[src/rtl/tlb_arb_pkg.sv]
// Shared types and widths for the sv32 TLB arbiter.
package tlb_arb_pkg;

  localparam int unsigned VPN_W      = 20;
  localparam int unsigned UPD_ASID_W = 9;
  localparam int unsigned PTE_W      = 32;
  localparam int unsigned VADDR_W    = 32;
  localparam int unsigned UPD_DATA_W = 62;
  localparam int unsigned UPD_W      = 63;
  localparam int unsigned BURST_W    = 4;

  // TLB update word: {valid, is_4M, vpn, asid, pte}
  typedef struct packed {
    logic                  valid;
    logic                  is_4M;
    logic [VPN_W-1:0]      vpn;
    logic [UPD_ASID_W-1:0] asid;
    logic [PTE_W-1:0]      pte;
  } tlb_update_t;

  typedef enum logic {
    IDLE = 1'b0,
    HOLD = 1'b1
  } arb_state_e;

endpackage

[src/rtl/rr_arb2.sv]
// Two-way round-robin arbiter; bit 0 is the I side, bit 1 the D side.
module rr_arb2 (
  input  logic       clk,
  input  logic       rst_n,
  input  logic       en,
  input  logic [1:0] req,
  output logic [1:0] gnt_c
);

  // ptr == 0 favours I, ptr == 1 favours D
  logic ptr;

  // Grant decode: a lone requester wins, a contest goes to the pointer
  always_comb begin
    gnt_c = 2'b00;
    if (en) begin
      if (req == 2'b11) begin
        gnt_c = ptr ? 2'b10 : 2'b01;
      end else begin
        gnt_c = req;
      end
    end
  end

  // Pointer only moves after a contested grant
  always_ff @(posedge clk or negedge rst_n) begin
    if (!rst_n) begin
      ptr <= 1'b0;
    end else if (en && (req == 2'b11)) begin
      ptr <= ~ptr;
    end
  end

endmodule

[src/rtl/cva6_tlb_sv32_arbiter.sv]
// Shares one sv32 TLB between I/D lookups, PTW refills and sfence.vma flushes.
module cva6_tlb_sv32_arbiter
  import tlb_arb_pkg::*;
#(
  parameter int unsigned ASID_WIDTH    = 1,
  parameter int unsigned MAX_UPD_BURST = 4
) (
  input  logic                  clk_i,
  input  logic                  rst_ni,
  input  logic                  i_req_i,
  input  logic                  d_req_i,
  output logic                  i_gnt_o,
  output logic                  d_gnt_o,
  input  logic [31:0]           i_vaddr_i,
  input  logic [31:0]           d_vaddr_i,
  input  logic [ASID_WIDTH-1:0] i_asid_i,
  input  logic [ASID_WIDTH-1:0] d_asid_i,
  output logic                  i_rvalid_o,
  output logic                  d_rvalid_o,
  output logic                  rhit_o,
  output logic [31:0]           rcontent_o,
  output logic                  ris_4M_o,
  input  logic                  upd_req_i,
  output logic                  upd_gnt_o,
  input  logic [61:0]           upd_data_i,
  input  logic                  flush_req_i,
  output logic                  flush_gnt_o,
  input  logic [ASID_WIDTH-1:0] flush_asid_i,
  input  logic [31:0]           flush_vaddr_i,
  output logic                  busy_o,
  output logic                  tlb_flush_o,
  output logic [62:0]           tlb_update_o,
  output logic                  tlb_lu_access_o,
  output logic [ASID_WIDTH-1:0] tlb_lu_asid_o,
  output logic [31:0]           tlb_lu_vaddr_o,
  output logic [ASID_WIDTH-1:0] tlb_asid_flush_o,
  output logic [31:0]           tlb_vaddr_flush_o,
  input  logic [31:0]           tlb_lu_content_i,
  input  logic                  tlb_lu_hit_i,
  input  logic                  tlb_lu_is_4M_i
);

  localparam logic [BURST_W-1:0] BURST_MAX = BURST_W'(MAX_UPD_BURST);

  arb_state_e         state;
  logic [BURST_W-1:0] burst_cnt;
  logic               lookup_pending;
  logic               upd_blocked;
  logic               lu_en;
  logic [1:0]         lu_gnt;
  tlb_update_t        upd_word;

  assign lookup_pending = i_req_i | d_req_i;
  assign upd_blocked    = (burst_cnt == BURST_MAX) && lookup_pending;

  // Priority decode: flush, then update (burst-limited), then lookup; nothing in HOLD or reset
  always_comb begin
    flush_gnt_o       = 1'b0;
    upd_gnt_o         = 1'b0;
    lu_en             = 1'b0;
    tlb_flush_o       = 1'b0;
    tlb_asid_flush_o  = '0;
    tlb_vaddr_flush_o = '0;
    upd_word          = '0;
    if (rst_ni && (state == IDLE)) begin
      if (flush_req_i) begin
        flush_gnt_o       = 1'b1;
        tlb_flush_o       = 1'b1;
        tlb_asid_flush_o  = flush_asid_i;
        tlb_vaddr_flush_o = flush_vaddr_i;
      end else if (upd_req_i && !upd_blocked) begin
        upd_gnt_o = 1'b1;
        upd_word  = tlb_update_t'({1'b1, upd_data_i});
      end else begin
        lu_en = 1'b1;
      end
    end
  end

  rr_arb2 u_rr_arb2 (
    .clk   (clk_i),
    .rst_n (rst_ni),
    .en    (lu_en),
    .req   ({d_req_i, i_req_i}),
    .gnt_c (lu_gnt)
  );

  assign i_gnt_o         = lu_gnt[0];
  assign d_gnt_o         = lu_gnt[1];
  assign tlb_update_o    = upd_word;
  assign tlb_lu_access_o = lu_gnt[0] | lu_gnt[1];
  assign tlb_lu_asid_o   = lu_gnt[1] ? d_asid_i  : (lu_gnt[0] ? i_asid_i  : '0);
  assign tlb_lu_vaddr_o  = lu_gnt[1] ? d_vaddr_i : (lu_gnt[0] ? i_vaddr_i : '0);
  assign busy_o          = (state == HOLD);

  // FSM, update-burst counter and registered lookup response
  always_ff @(posedge clk_i or negedge rst_ni) begin
    if (!rst_ni) begin
      state      <= IDLE;
      burst_cnt  <= '0;
      i_rvalid_o <= 1'b0;
      d_rvalid_o <= 1'b0;
      rhit_o     <= 1'b0;
      rcontent_o <= '0;
      ris_4M_o   <= 1'b0;
    end else begin
      case (state)
        IDLE:    if (flush_gnt_o) state <= HOLD;
        HOLD:    state <= IDLE;
        default: state <= IDLE;
      endcase

      if (!lookup_pending || tlb_lu_access_o || flush_gnt_o) begin
        burst_cnt <= '0;
      end else if (upd_gnt_o && (burst_cnt != BURST_MAX)) begin
        burst_cnt <= burst_cnt + BURST_W'(1);
      end

      i_rvalid_o <= lu_gnt[0];
      d_rvalid_o <= lu_gnt[1];
      if (tlb_lu_access_o) begin
        rhit_o     <= tlb_lu_hit_i;
        rcontent_o <= tlb_lu_content_i;
        ris_4M_o   <= tlb_lu_is_4M_i;
      end
    end
  end

endmodule

[config.mk]
export PLATFORM = ihp-sg13g2
export DESIGN_NAME = cva6_tlb_sv32_arbiter
export DESIGN_NICKNAME = d
export VERILOG_FILES = /design/src/rtl/tlb_arb_pkg.sv /design/src/rtl/rr_arb2.sv /design/src/rtl/cva6_tlb_sv32_arbiter.sv
export SDC_FILE = /design/constraint.sdc
export NUM_CORES = 1
export LEC_CHECK = 0
export BUFFER_PORTS_ARGS = -buffer_cell sg13g2_buf_2
export CAP_MARGIN = 20
export CORE_ASPECT_RATIO = 1.2
export CORE_MARGIN = 25
export CORE_UTILIZATION = 32
export DETAILED_ROUTE_END_ITERATION = 10
export PLACE_DENSITY = 0.82
export SLEW_MARGIN = 10
export SYNTH_ARGS = -nofsm -noshare
export SYNTH_HDL_FRONTEND = slang
export SYNTH_HIERARCHICAL = 1
export SYNTH_SLANG_ARGS = --single-unit
[constraint.sdc]
create_clock -name clk_i -period 1.6 [get_ports clk_i]
set_input_delay 0.32 -clock clk_i [delete_from_list [all_inputs] [get_ports clk_i]]
set_output_delay 0.32 -clock clk_i [all_outputs]
set_load 0.1 [all_outputs]
Yosys cells after proc, flatten, opt, wreduce, memory -nomap -nowiden
Cells that the tools add are included.
{"block": "word_totals", "reg_bits": 42, "inputBits": 201, "output_inout_bits": 172, "word_cells": 52}
{"block": "op_classes", "addsub": 1, "eq_ne": 3, "mux": 26, "n_bitwise": 4, "n_reduce_logical": 10}
{"op": "two-way mux 63 bit", "n": 3}
{"op": "two-way mux 32 bit", "n": 4}
{"op": "two-way mux 1 bit", "n": 13}
{"op": "two-way mux 4 bit", "n": 2}
{"op": "two-way mux 2 bit", "n": 3}
{"op": "logical AND 1 bit", "n": 5}
{"op": "adder 4 x 1 -> 4 bit (second input constant)", "n": 1}
{"op": "== test 4 x 3 -> 1 bit (second input constant)", "n": 1}
{"op": "!= test 4 x 3 -> 1 bit (second input constant)", "n": 1}
{"op": "== test 2 bit (second input constant)", "n": 1}
{"op": "zero test 1 bit", "n": 2}
{"op": "logical OR 1 bit", "n": 2}
{"op": "NOT 1 bit", "n": 2}
{"op": "OR 1 bit", "n": 2}
{"op": "case mux 1 bit (2 select lines)", "n": 1}
{"op": "nonzero test 2 bit", "n": 1}

Logic depth before layout (Yosys ltp)
Gate-level depths: netlist of run 1.
{"block": "logic_depth", "depth_word": 12, "mapped_depth": 12, "depth_no_buf": 9}

Modules after synthesis
The synthesis of run 1 kept the hierarchy.
{"mod": "cva6_tlb_sv32_arbiter", "n_inst": 1, "cells_per_inst": 290, "area_per_inst_um2": 4794.2, "seq_area_each_um2": 2008.5}
{"mod": "rr_arb2", "n_inst": 1, "cells_per_inst": 8, "area_per_inst_um2": 110.7, "seq_area_each_um2": 49.0}

Worst setup path after synthesis of run 1
OpenSTA, ideal clock, no wires.
{"block": "synth_timing", "kind": "register -> output", "start": "register state, in the netlist busy_o", "end": "output tlb_lu_vaddr_o[10]", "arrival_ns": 2.343, "required_time_ns": 1.280, "path_slack_ns": -1.063, "stages_incl_launch_ff": 12, "path_buffers": 3, "cell_sequence": "dfrbpq_1 -> nor2b_2 -> nand2b_1 -> a21oi_1 -> nand2_1 -> a21oi_1 -> buf_2 -> nor2b_1 -> buf_1 -> buf_2 -> a22oi_1 -> inv_1"}
{"block": "synth_between", "elab_cells_between_ends": 6, "cone_classes": "4 x mux; 1 x bitwise; 1 x reduce/logical"}
{"item": "start: declaration", "line_no": "cva6_tlb_sv32_arbiter.sv:45", "text": "arb_state_e state;"}
{"item": "start signal: assignment", "line_no": "cva6_tlb_sv32_arbiter.sv:99", "text": "state <= IDLE;"}
{"item": "start signal: assignment", "line_no": "cva6_tlb_sv32_arbiter.sv:108", "text": "IDLE: if (flush_gnt_o) state <= HOLD;"}
{"item": "start signal: assignment", "line_no": "cva6_tlb_sv32_arbiter.sv:109", "text": "HOLD: state <= IDLE;"}
{"item": "NOT 1 bit"}
{"item": "logical AND 1 bit", "line_no": "cva6_tlb_sv32_arbiter.sv:65", "text": "if (rst_ni && (state == IDLE)) begin"}
{"item": "two-way mux 1 bit", "line_no": "cva6_tlb_sv32_arbiter.sv:65"}
{"item": "via lu_en", "line_no": "cva6_tlb_sv32_arbiter.sv:49", "text": "logic lu_en;"}
{"item": "two-way mux 2 bit", "line_no": "rr_arb2.sv:16", "text": "if (en) begin"}
{"item": "via d_gnt_o", "line_no": "cva6_tlb_sv32_arbiter.sv:13", "text": "output logic d_gnt_o,"}
{"item": "two-way mux 32 bit", "line_no": "cva6_tlb_sv32_arbiter.sv:93", "text": "assign tlb_lu_vaddr_o = lu_gnt[1] ? d_vaddr_i : (lu_gnt[0] ? i_vaddr_i : '0);"}
{"item": "end: declaration", "line_no": "cva6_tlb_sv32_arbiter.sv:35", "text": "output logic [31:0] tlb_lu_vaddr_o,"}
The timed path passes the listed nets, and every way through them passes these cells.

Final worst setup path of run 1
{"block": "layout_timing", "start": "input i_req_i", "end": "output tlb_lu_vaddr_o[16]"}
{"block": "layout_between", "elab_chain_cells": 10, "elab_cells_between_ends": 12, "cone_classes": "1 x eq/ne; 7 x mux; 1 x bitwise; 3 x reduce/logical"}
{"item": "start: declaration", "line_no": "cva6_tlb_sv32_arbiter.sv:10", "text": "input logic i_req_i,"}
{"item": "OR 1 bit (*)", "line_no": "cva6_tlb_sv32_arbiter.sv:53", "text": "assign lookup_pending = i_req_i | d_req_i;"}
{"item": "logical AND 1 bit (*)", "line_no": "cva6_tlb_sv32_arbiter.sv:54", "text": "assign upd_blocked = (burst_cnt == BURST_MAX) && lookup_pending;"}
{"item": "zero test 1 bit (*)", "line_no": "cva6_tlb_sv32_arbiter.sv:71", "text": "end else if (upd_req_i && !upd_blocked) begin"}
{"item": "logical AND 1 bit (*)", "line_no": "cva6_tlb_sv32_arbiter.sv:71"}
{"item": "two-way mux 1 bit (*)", "line_no": "cva6_tlb_sv32_arbiter.sv:71"}
{"item": "two-way mux 1 bit (*)", "line_no": "cva6_tlb_sv32_arbiter.sv:66", "text": "if (flush_req_i) begin"}
{"item": "two-way mux 1 bit (*)", "line_no": "cva6_tlb_sv32_arbiter.sv:65"}
{"item": "via lu_en", "line_no": "cva6_tlb_sv32_arbiter.sv:49"}
{"item": "two-way mux 2 bit (*)", "line_no": "rr_arb2.sv:16"}
{"item": "two-way mux 32 bit", "line_no": "cva6_tlb_sv32_arbiter.sv:93"}
{"item": "two-way mux 32 bit (*)", "line_no": "cva6_tlb_sv32_arbiter.sv:93"}
The timed path passes the listed nets; every way through them passes the cells marked *.

==> results of run 1 <==
stage by stage:
| step | cell area, µm² | cells | total power, µW | worst slack (ps) | hold slack, ps |
|---|---|---|---|---|---|
| floorplan | 5309 | 298 | 3944 | -471.9 | 280.6 |
| detailed placement | 13560 | 708 | 5042 | -372.8 | 308.5 |
| CTS | 14020 | 748 | 5539 | -267.8 | 288.1 |
| global route | 14080 | 746 | 5697 | -527.4 | 269.6 |
| finish | 14080 | 746 | 5587 | -435.2 | 290.4 |
| global placement | 13560 | 708 | 4930 | -188.7 | 299.4 |
state kept, by name, summed over array words and instances (netlist names):
signal and count:
i_rvalid_o 1, d_rvalid_o 1, ris_4M_o 1, busy_o 1
burst_cnt 4, rcontent_o 32, rhit_o 1, u_rr_arb2/ptr 1
report_power, final:
part | internal, µW | switching, µW | total [µW]
clock network | 225 | 257 | 482
logic | 963 | 2090 | 3050
registers | 1900 | 156 | 2050
total | 3090 | 2500 | 5590
cells in the final DEF (no fill, tap or decap), drive strengths merged:
| master | n |
|---|---|
| nand4 | 1 |
| and2 | 97 |
| nor2 | 4 |
| inv | 42 |
| a21oi | 5 |
| or2 | 1 |
| mux2 | 34 |
| xnor2 | 2 |
| dfrbpq | 42 |
| a22oi | 33 |
| xor2 | 2 |
| buf | 467 |
| or3 | 1 |
| nand2b | 1 |
| nor3 | 1 |
| nand3 | 3 |
| nor2b | 4 |
| nand2 | 5 |
| nand3b | 1 |
critical path: cells and delay by family:
| family | cells | cell delay [ps] |
|---|---|---|
| simple gates | 5 | 450 |
| compound gates | 3 | 410 |
| buf+inv | 6 | 520 |
routing by layer:
metal / wire [µm] / part of all wire, % / up-vias
Metal2: 20530 / 56 / 2292
Metal1: - / - / 1894
Metal4: 2749 / 7.5 / 0
Metal3: 13530 / 37 / 320
Metal5: 0 / 0 / -
worst paths after layout:
kind | from | endpoint | slack [ps] | depth (start not counted)
setup / recovery | i_req_i | tlb_lu_vaddr_o[16] | -440 | 14
hold / removal | tlb_lu_content_i[1] | rcontent_o[1] | 290 | 2
setup reg to reg | burst_cnt[1] | rcontent_o[4] | -20 | 11
hold reg to reg | rcontent_o[21] | rcontent_o[21] | 320 | 1
max in group asynchronous | rst_ni | rcontent_o[4] | 300 | 5
min in group asynchronous | rst_ni | rcontent_o[10] | 510 | 2
cells by family after synthesis:
logic type | after synthesis
simple gates | 119
flops | 42
buf+inv | 61
xor+xnor | 4
compound gates | 38
mux | 34
area by class of cell:
type | count | area share [%]
Clock buffer | 10 | 0.9795
Inverter | 36 | 2.913
Multi-Input combinational cell | 195 | 15.89
Sequential cell | 42 | 14.64
Timing Repair Buffer | 457 | 65.34
Clock inverter | 6 | 0.2320
repair_timing:
item	CTS	global route
pin swaps	14	15
hold endpoints to repair	0	0
gates resized for setup	24	12
setup endpoints to repair	110	163
hold buffers	0	0
setup buffers	25	7
==> results.cfg, run 1 <==
[place]
io_buffers = 372
post-dp-hpwl_um = 30340
routabilityCongestion = 0.6782

[synth]
synth_area_leaders = dfrbpq_1, and2_1, mux2_1
ys_top_cells_by_count = and2_1, dfrbpq_1, inv_1
synth_comb_area_leader = simple AND/OR/NAND/NOR gates
ys_ff_latch = 42
synth_compound_area_share_pct = 8.335
syn_nets = 499
synth_xor_area_share_pct = 1.184
yosysTopAreaCellShare_pct = 41.95
synthFlopType = dfrbpq_1
syn_avg_cell_area_um2 = 16.46
muxShareOfSynthArea_pct = 12.58
yosysTopAreaCell = dfrbpq_1
yosys.area_share.simple_pct = 22.27
synth.most_common_cell = and2_1
ys_seq_area_share_pct = 41.95
synth_area_um2 = 4906
syn-instance-count = 298
yosys_warnings = 4
yosysUniqueCellTypes = 26

[floorplan]
taps = 0
die_height_um = 185.6
die_area_um2 = 30260
rows = 35
core_um2 = 14860
die_w_um = 163.0
start_util_pct = 33.02
pin_count = 373

[routing]
drt.antenna.violating_nets = 0
vias = 4506
dr.first_iter.drc_count = 453
via_per_inst = 6.040
routedWlPerCell_um = 49.34
first_pass_iters = 5
routed_wl_um = 36810
drc_errors = 0

[cts]
cts_buffers = 9
cts_root_buf = buf_4
cts_sinks = 42
cts.path.max_buffers = 2
htree_num_levels = 3
clk_pin_slew_ps = 50
cts_tree = done
worstSkewPairLatency_ps = 230

[layout]
nets = 942
drive_gt1_share_pct = 64.08
ff_latch_area_um2 = 2061
antenna_cells = 0
multiInputGateArea_um2 = 2237
syn_to_final_growth_pct = 186.9
final_core_util_pct = 94.74
fill_cells = 245

[power]
ir_worst_vdd_uv = 6938
power_density_nw_per_um2 = 396.9
power_leakage_uw = 0.3541

[worst_setup_path]
cp_max_fo = 8
crit_required_ps = 1280
endpoint_kind = primary output
cp_slowest_cell = a22oi_1
startpoint_type = input port
slowest_delay_ps = 180
crit_chain = buf_8, or2_1, nor2b_2, nand2_2, a21oi_2, buf_2, nand2_2, a21oi_2, nor2b_2, buf_2, buf_8, a22oi_1, inv_4, buf_16
path_class = input port to primary output
worstPathArrival_ps = 1720

[grt]
grt_max_degree = 9
antenna_found_initial = 0
grtUsagemetal2_pct = 43.18
grtUsagemetal3_pct = 19.33
busiest_layer = Metal2
grt_pass1_vias = 4308
grt_pass1_wl_um = 46300
grt_overflow = 0
grtUsagemetal4_pct = 1.573
grt.total_usage_pct = 15.26

[sta]
setup_viol = 127
rsz0062_at_grt = yes
min_period_ps = 2035
worst_slew_pin_slew_ps = 264.7
clock.fmax_mhz = 491.3
clock_skew_ps = 8.512
final_max_slew_viol_count = 0
worst_slack_ps = -435.2
drv_fanout = 0
tns_ps = -18100
max_slew_margin_pct = 89.44
hold_viol_final = 0
fin_crit_sh_pct = 127.2

[run_status]
status = finished with violations
violations = negative setup slack

[run]
cap_violations = 0

[worst_hold_path]
hold_path_class = input port to register
(Power assumes the default switching activity.)
==> run 2, diff against run 1 <==
SKIP_CTS_REPAIR_TIMING = 1   (was default)
SLEW_MARGIN = 20   (was 10)
==> results.cfg, run 2 (synthesis gave the netlist of run 1 again) <==
[layout]
mostFrequentLayoutCells = buf_2, buf_16, and2_1
top_regs = rcontent_o x32, burst_cnt x4
regMostFlops = rcontent_o
syn_to_final_growth_pct = 188.7
stdcell_area_um2 = 14160
nets = 934
drive_gt1_share_pct = 64.23
mostFrequentLayoutCell = buf_2
largest_register_ffs = 32
antenna_cells = 0
finalNonFillerCells = 738
fill_cells = 228

[place]
dp.cells = 708
routabilityCongestion = 0.6782
pre_cts_ws_ps = -372.8
io_buffers = 372
place_area_um2 = 13560
post-dp-hpwl_um = 30340

[floorplan]
die_area_um2 = 30260
pin_count = 373
start_util_pct = 33.02
die_w_um = 163.0
rows = 35
core_um2 = 14860
taps = 0
die_height_um = 185.6

[cts]
clk_pin_slew_ps = 40
cts_tree = done
cts_buffers = 9
worstSkewPairLatency_ps = 230
cts_root_buf = buf_4
htree_num_levels = 3
cts_sinks = 42
cts.path.max_buffers = 2

[worst_setup_path]
worstPathArrival_ps = 1680
cp_max_fo = 8
endpoint_kind = primary output
slowest_delay_ps = 210
crit_required_ps = 1280
cp_slowest_cell = a22oi_1
startpoint_type = input port
path_class = input port to primary output
crit_chain = buf_2, or2_1, nor2b_2, nand2_2, a21oi_2, buf_2, nand2_2, a21oi_2, nor2b_2, buf_8, buf_16, a22oi_1, inv_4, buf_16

[sta]
timing.hold.ws_ps = 291.8
rsz0062_at_grt = yes
final_max_slew_viol_count = 0
setup_viol = 114
drv_fanout = 0
worst_slew_pin_slew_ps = 257.3
max_slew_margin_pct = 89.74
hold_viol_final = 0
min_period_ps = 2002
fin_crit_sh_pct = 125.1
clock.fmax_mhz = 499.5
worst_slack_ps = -401.8
clock_skew_ps = 6.837

[power]
ir_worst_vdd_uv = 10030
share_comb_of_total_power_pct = 54.8
power_leakage_uw = 0.3552
p_switching_uw = 2537
switching_share_pct = 45.06
seqPwrFrac_pct = 36.6
power_density_nw_per_um2 = 397.6
p_int_uw = 3093
p_clk_share_pct = 8.6

[routing]
vias = 4613
wirelength_metal2_um = 20740
metal3_length_um = 14070
routedWlPerCell_um = 51.64
first_pass_iters = 4
drt.antenna.violating_nets = 0
dr.first_iter.drc_count = 461
routed_wl_um = 38110
top_layer = Metal4
via_per_inst = 6.251
drc_errors = 0
wl_metal4_um = 3300

[grt]
grt_pass1_vias = 4114
antenna_found_initial = 0
grt.total_usage_pct = 14.20
grt_overflow = 0
grt_pass1_wl_um = 43170
grt_max_degree = 9

[run_status]
violations = negative setup slack
status = finished with violations

[worst_hold_path]
hold_path_class = input port to register

[run]
cap_violations = 0
-- run 2: final cells by class --
type                       count  area [µm²]  area share (%)
sequential                    42        2063           14.57
clock inverter                 6       32.66          0.2306
timing repair buffer         449        9299           65.65
inverter                      36       410.1           2.895
multi-input combinational    195        2221           15.68
clock buffer                  10       137.9          0.9736
-- run 2: worst paths after layout --
path,start,endpoint,slack [ps],cells past startpoint
setup / recovery,d_req_i,tlb_lu_vaddr_o[10],-400,14
hold / removal,tlb_lu_is_4M_i,ris_4M_o,290,2
setup reg to reg,burst_cnt[2],rcontent_o[10],-30,14
hold reg to reg,ris_4M_o,ris_4M_o,330,1
max in group asynchronous,rst_ni,rcontent_o[22],300,5
min in group asynchronous,rst_ni,rcontent_o[10],480,2
-- run 2: critical path, delay by kind of cell --
kind,cells,cell delay (ps)
simple gates,5,420
compound gates,3,420
buf+inv,6,520
-- run 2: power by group through the flow --
stage                     sequential [µW]  clock [µW]  combinational, µW
after floorplan                      3220           0                728
after global placement               2030           0               2900
after detailed placement             2060           0               2980
after CTS                            2050         469               3000
after global routing                 2080         518               3140
final                                2060         484               3090
-- run 2: metal layers --
metal	global-route usage, %	up-vias
Metal2	39.97	2379
Metal4	1.270	0
Metal5	0	-
Metal3	18.30	363
Metal1	-	1871
-- run 2: per-stage QoR --
step                      power, µW  util (%)  TNS [ps]
after detailed placement       5042     91.23    -17600
final                          5631     95.31    -16760
after floorplan                3944         -    -20790
after global routing           5740     95.31    -27460
after global placement         4930     91.23     -5455
after CTS                      5517     92.38    -14270
==> run 3, diff against run 2 <==
clock period = 1.72 ns   (was 1.6 ns; I/O delays follow)
==> results.cfg, run 3 (synthesis gave the netlist of run 1 again) <==
[power]
ir_worst_vdd_uv = 5848
power_leakage_uw = 0.3567
power_density_nw_per_um2 = 371.2

[grt]
grt_pass1_vias = 4161
grt_overflow = 0
grt.total_usage_pct = 14.38
grt_max_degree = 9
grt_pass1_wl_um = 43620
antenna_found_initial = 0

[floorplan]
core_um2 = 14860
die_w_um = 163.0
die_height_um = 185.6
start_util_pct = 33.02
rows = 35
die_area_um2 = 30260
taps = 0
pin_count = 373

[routing]
metal3_length_um = 15710
drc_errors = 0
vias = 4662
via_per_inst = 6.360
wl_metal4_um = 3374
routed_wl_um = 38520
drt.antenna.violating_nets = 0
dr.first_iter.drc_count = 490
first_pass_iters = 5
wirelength_metal2_um = 19380
routedWlPerCell_um = 52.55

[run_status]
violations = negative setup slack
status = finished with violations

[layout]
stdcell_area_um2 = 14300
mostFrequentLayoutCell = buf_2
syn_to_final_growth_pct = 191.4
largest_register_ffs = 32
finalNonFillerCells = 733
antenna_cells = 0
mostFrequentLayoutCells = buf_2, buf_16, and2_1
regMostFlops = rcontent_o
top_regs = rcontent_o x32, burst_cnt x4
fill_cells = 192
nets = 929
drive_gt1_share_pct = 64.12

[place]
pre_cts_ws_ps = -627.7
routabilityCongestion = 0.6859
place_area_um2 = 13640
dp.cells = 707
post-dp-hpwl_um = 29800
io_buffers = 372

[worst_setup_path]
path_class = register to primary output
startpoint_type = register
endpoint_kind = primary output
cp_max_fo = 7
worstPathArrival_ps = 1830
crit_required_ps = 1380

[run]
cap_violations = 0

[sta]
clock_skew_ps = 8.516
fin_crit_sh_pct = 126.6
worst_slew_pin_slew_ps = 278.0
worst_slack_ps = -458.1
hold_viol_final = 0
rsz0062_at_grt = yes
clock.fmax_mhz = 459.1
drv_fanout = 0
min_period_ps = 2178
final_max_slew_viol_count = 0
tns_ps = -25180
max_slew_margin_pct = 88.91
setup_viol = 150

[worst_hold_path]
hold_path_class = input port to register

[cts]
cts_tree = done
cts_sinks = 42
cts_buffers = 9
htree_num_levels = 3
cts.path.max_buffers = 2
cts_root_buf = buf_4
clk_pin_slew_ps = 50
worstSkewPairLatency_ps = 240
==> run 3: cell types whose count changed in the layout (fill, tap and decap cells not counted) <==
cell,change
nand2_1,-1
buf_1,-3
nand2_2,+1
buf_4,-1
and2_2,-4
dfrbpq_1,-1
buf_2,-12
and2_1,+4
buf_8,+10
buf_16,+1
dfrbpq_2,+1
==> run 3: metrics by stage <==
step | total power [µW] | hold slack, ps | util, %
2_1_floorplan | 3669 | 280.6 | -
3_3_place_gp | 4595 | 298.5 | 91.71
5_1_grt | 5402 | 281.0 | 96.21
3_5_place_dp | 4699 | 310.3 | 91.81
4_1_cts | 5164 | 290.0 | 92.95
6_report | 5307 | 302.2 | 96.21
==> run 3: critical path: stages (launching register included) <==
cell	delay (ps)
dfrbpq_2	230
nor3_2	210
nand2_2	100
a21oi_2	120
buf_2	130
nand2_2	60
a21oi_2	100
nor2b_2	100
buf_8	110
buf_1	110
a22oi_1	170
inv_4	60
buf_16	90
==> run 3: cell type report <==
class	count	area (µm²)	share of cell area (%)
inverter	36	410.1	2.868
multi-input combinational	195	2217	15.51
clock inverter	6	32.66	0.2284
sequential	42	2065	14.44
timing repair buffer	444	9435	65.99
clock buffer	10	137.9	0.9645
==> run 3: worst paths after layout <==
check / from / to / slack (ps) / cells after the start
worst min register to register: rhit_o / rhit_o / 330 / 1
worst min-delay path: tlb_lu_content_i[7] / rcontent_o[7] / 300 / 2
worst max register to register: burst_cnt[1] / rcontent_o[5] / -230 / 16
worst max-delay path: burst_cnt[1] / tlb_lu_vaddr_o[31] / -460 / 12
min in group asynchronous: rst_ni / burst_cnt[3] / 530 / 2
max in group asynchronous: rst_ni / rcontent_o[10] / 560 / 4
==> run 3: power by group <==
| part | switching (µW) | internal, µW |
|---|---|---|
| sequential | 157 | 1760 |
| combinational | 1970 | 925 |
| clock | 276 | 210 |
| total | 2410 | 2900 |
==> run 3: metal layers <==
metal,share of wire (%),GRT usage [%],up-vias
Metal5,0.12,0,-
Metal2,50,37.34,2384
Metal3,41,21.36,397
Metal1,-,-,1869
Metal4,8.8,0.7713,12
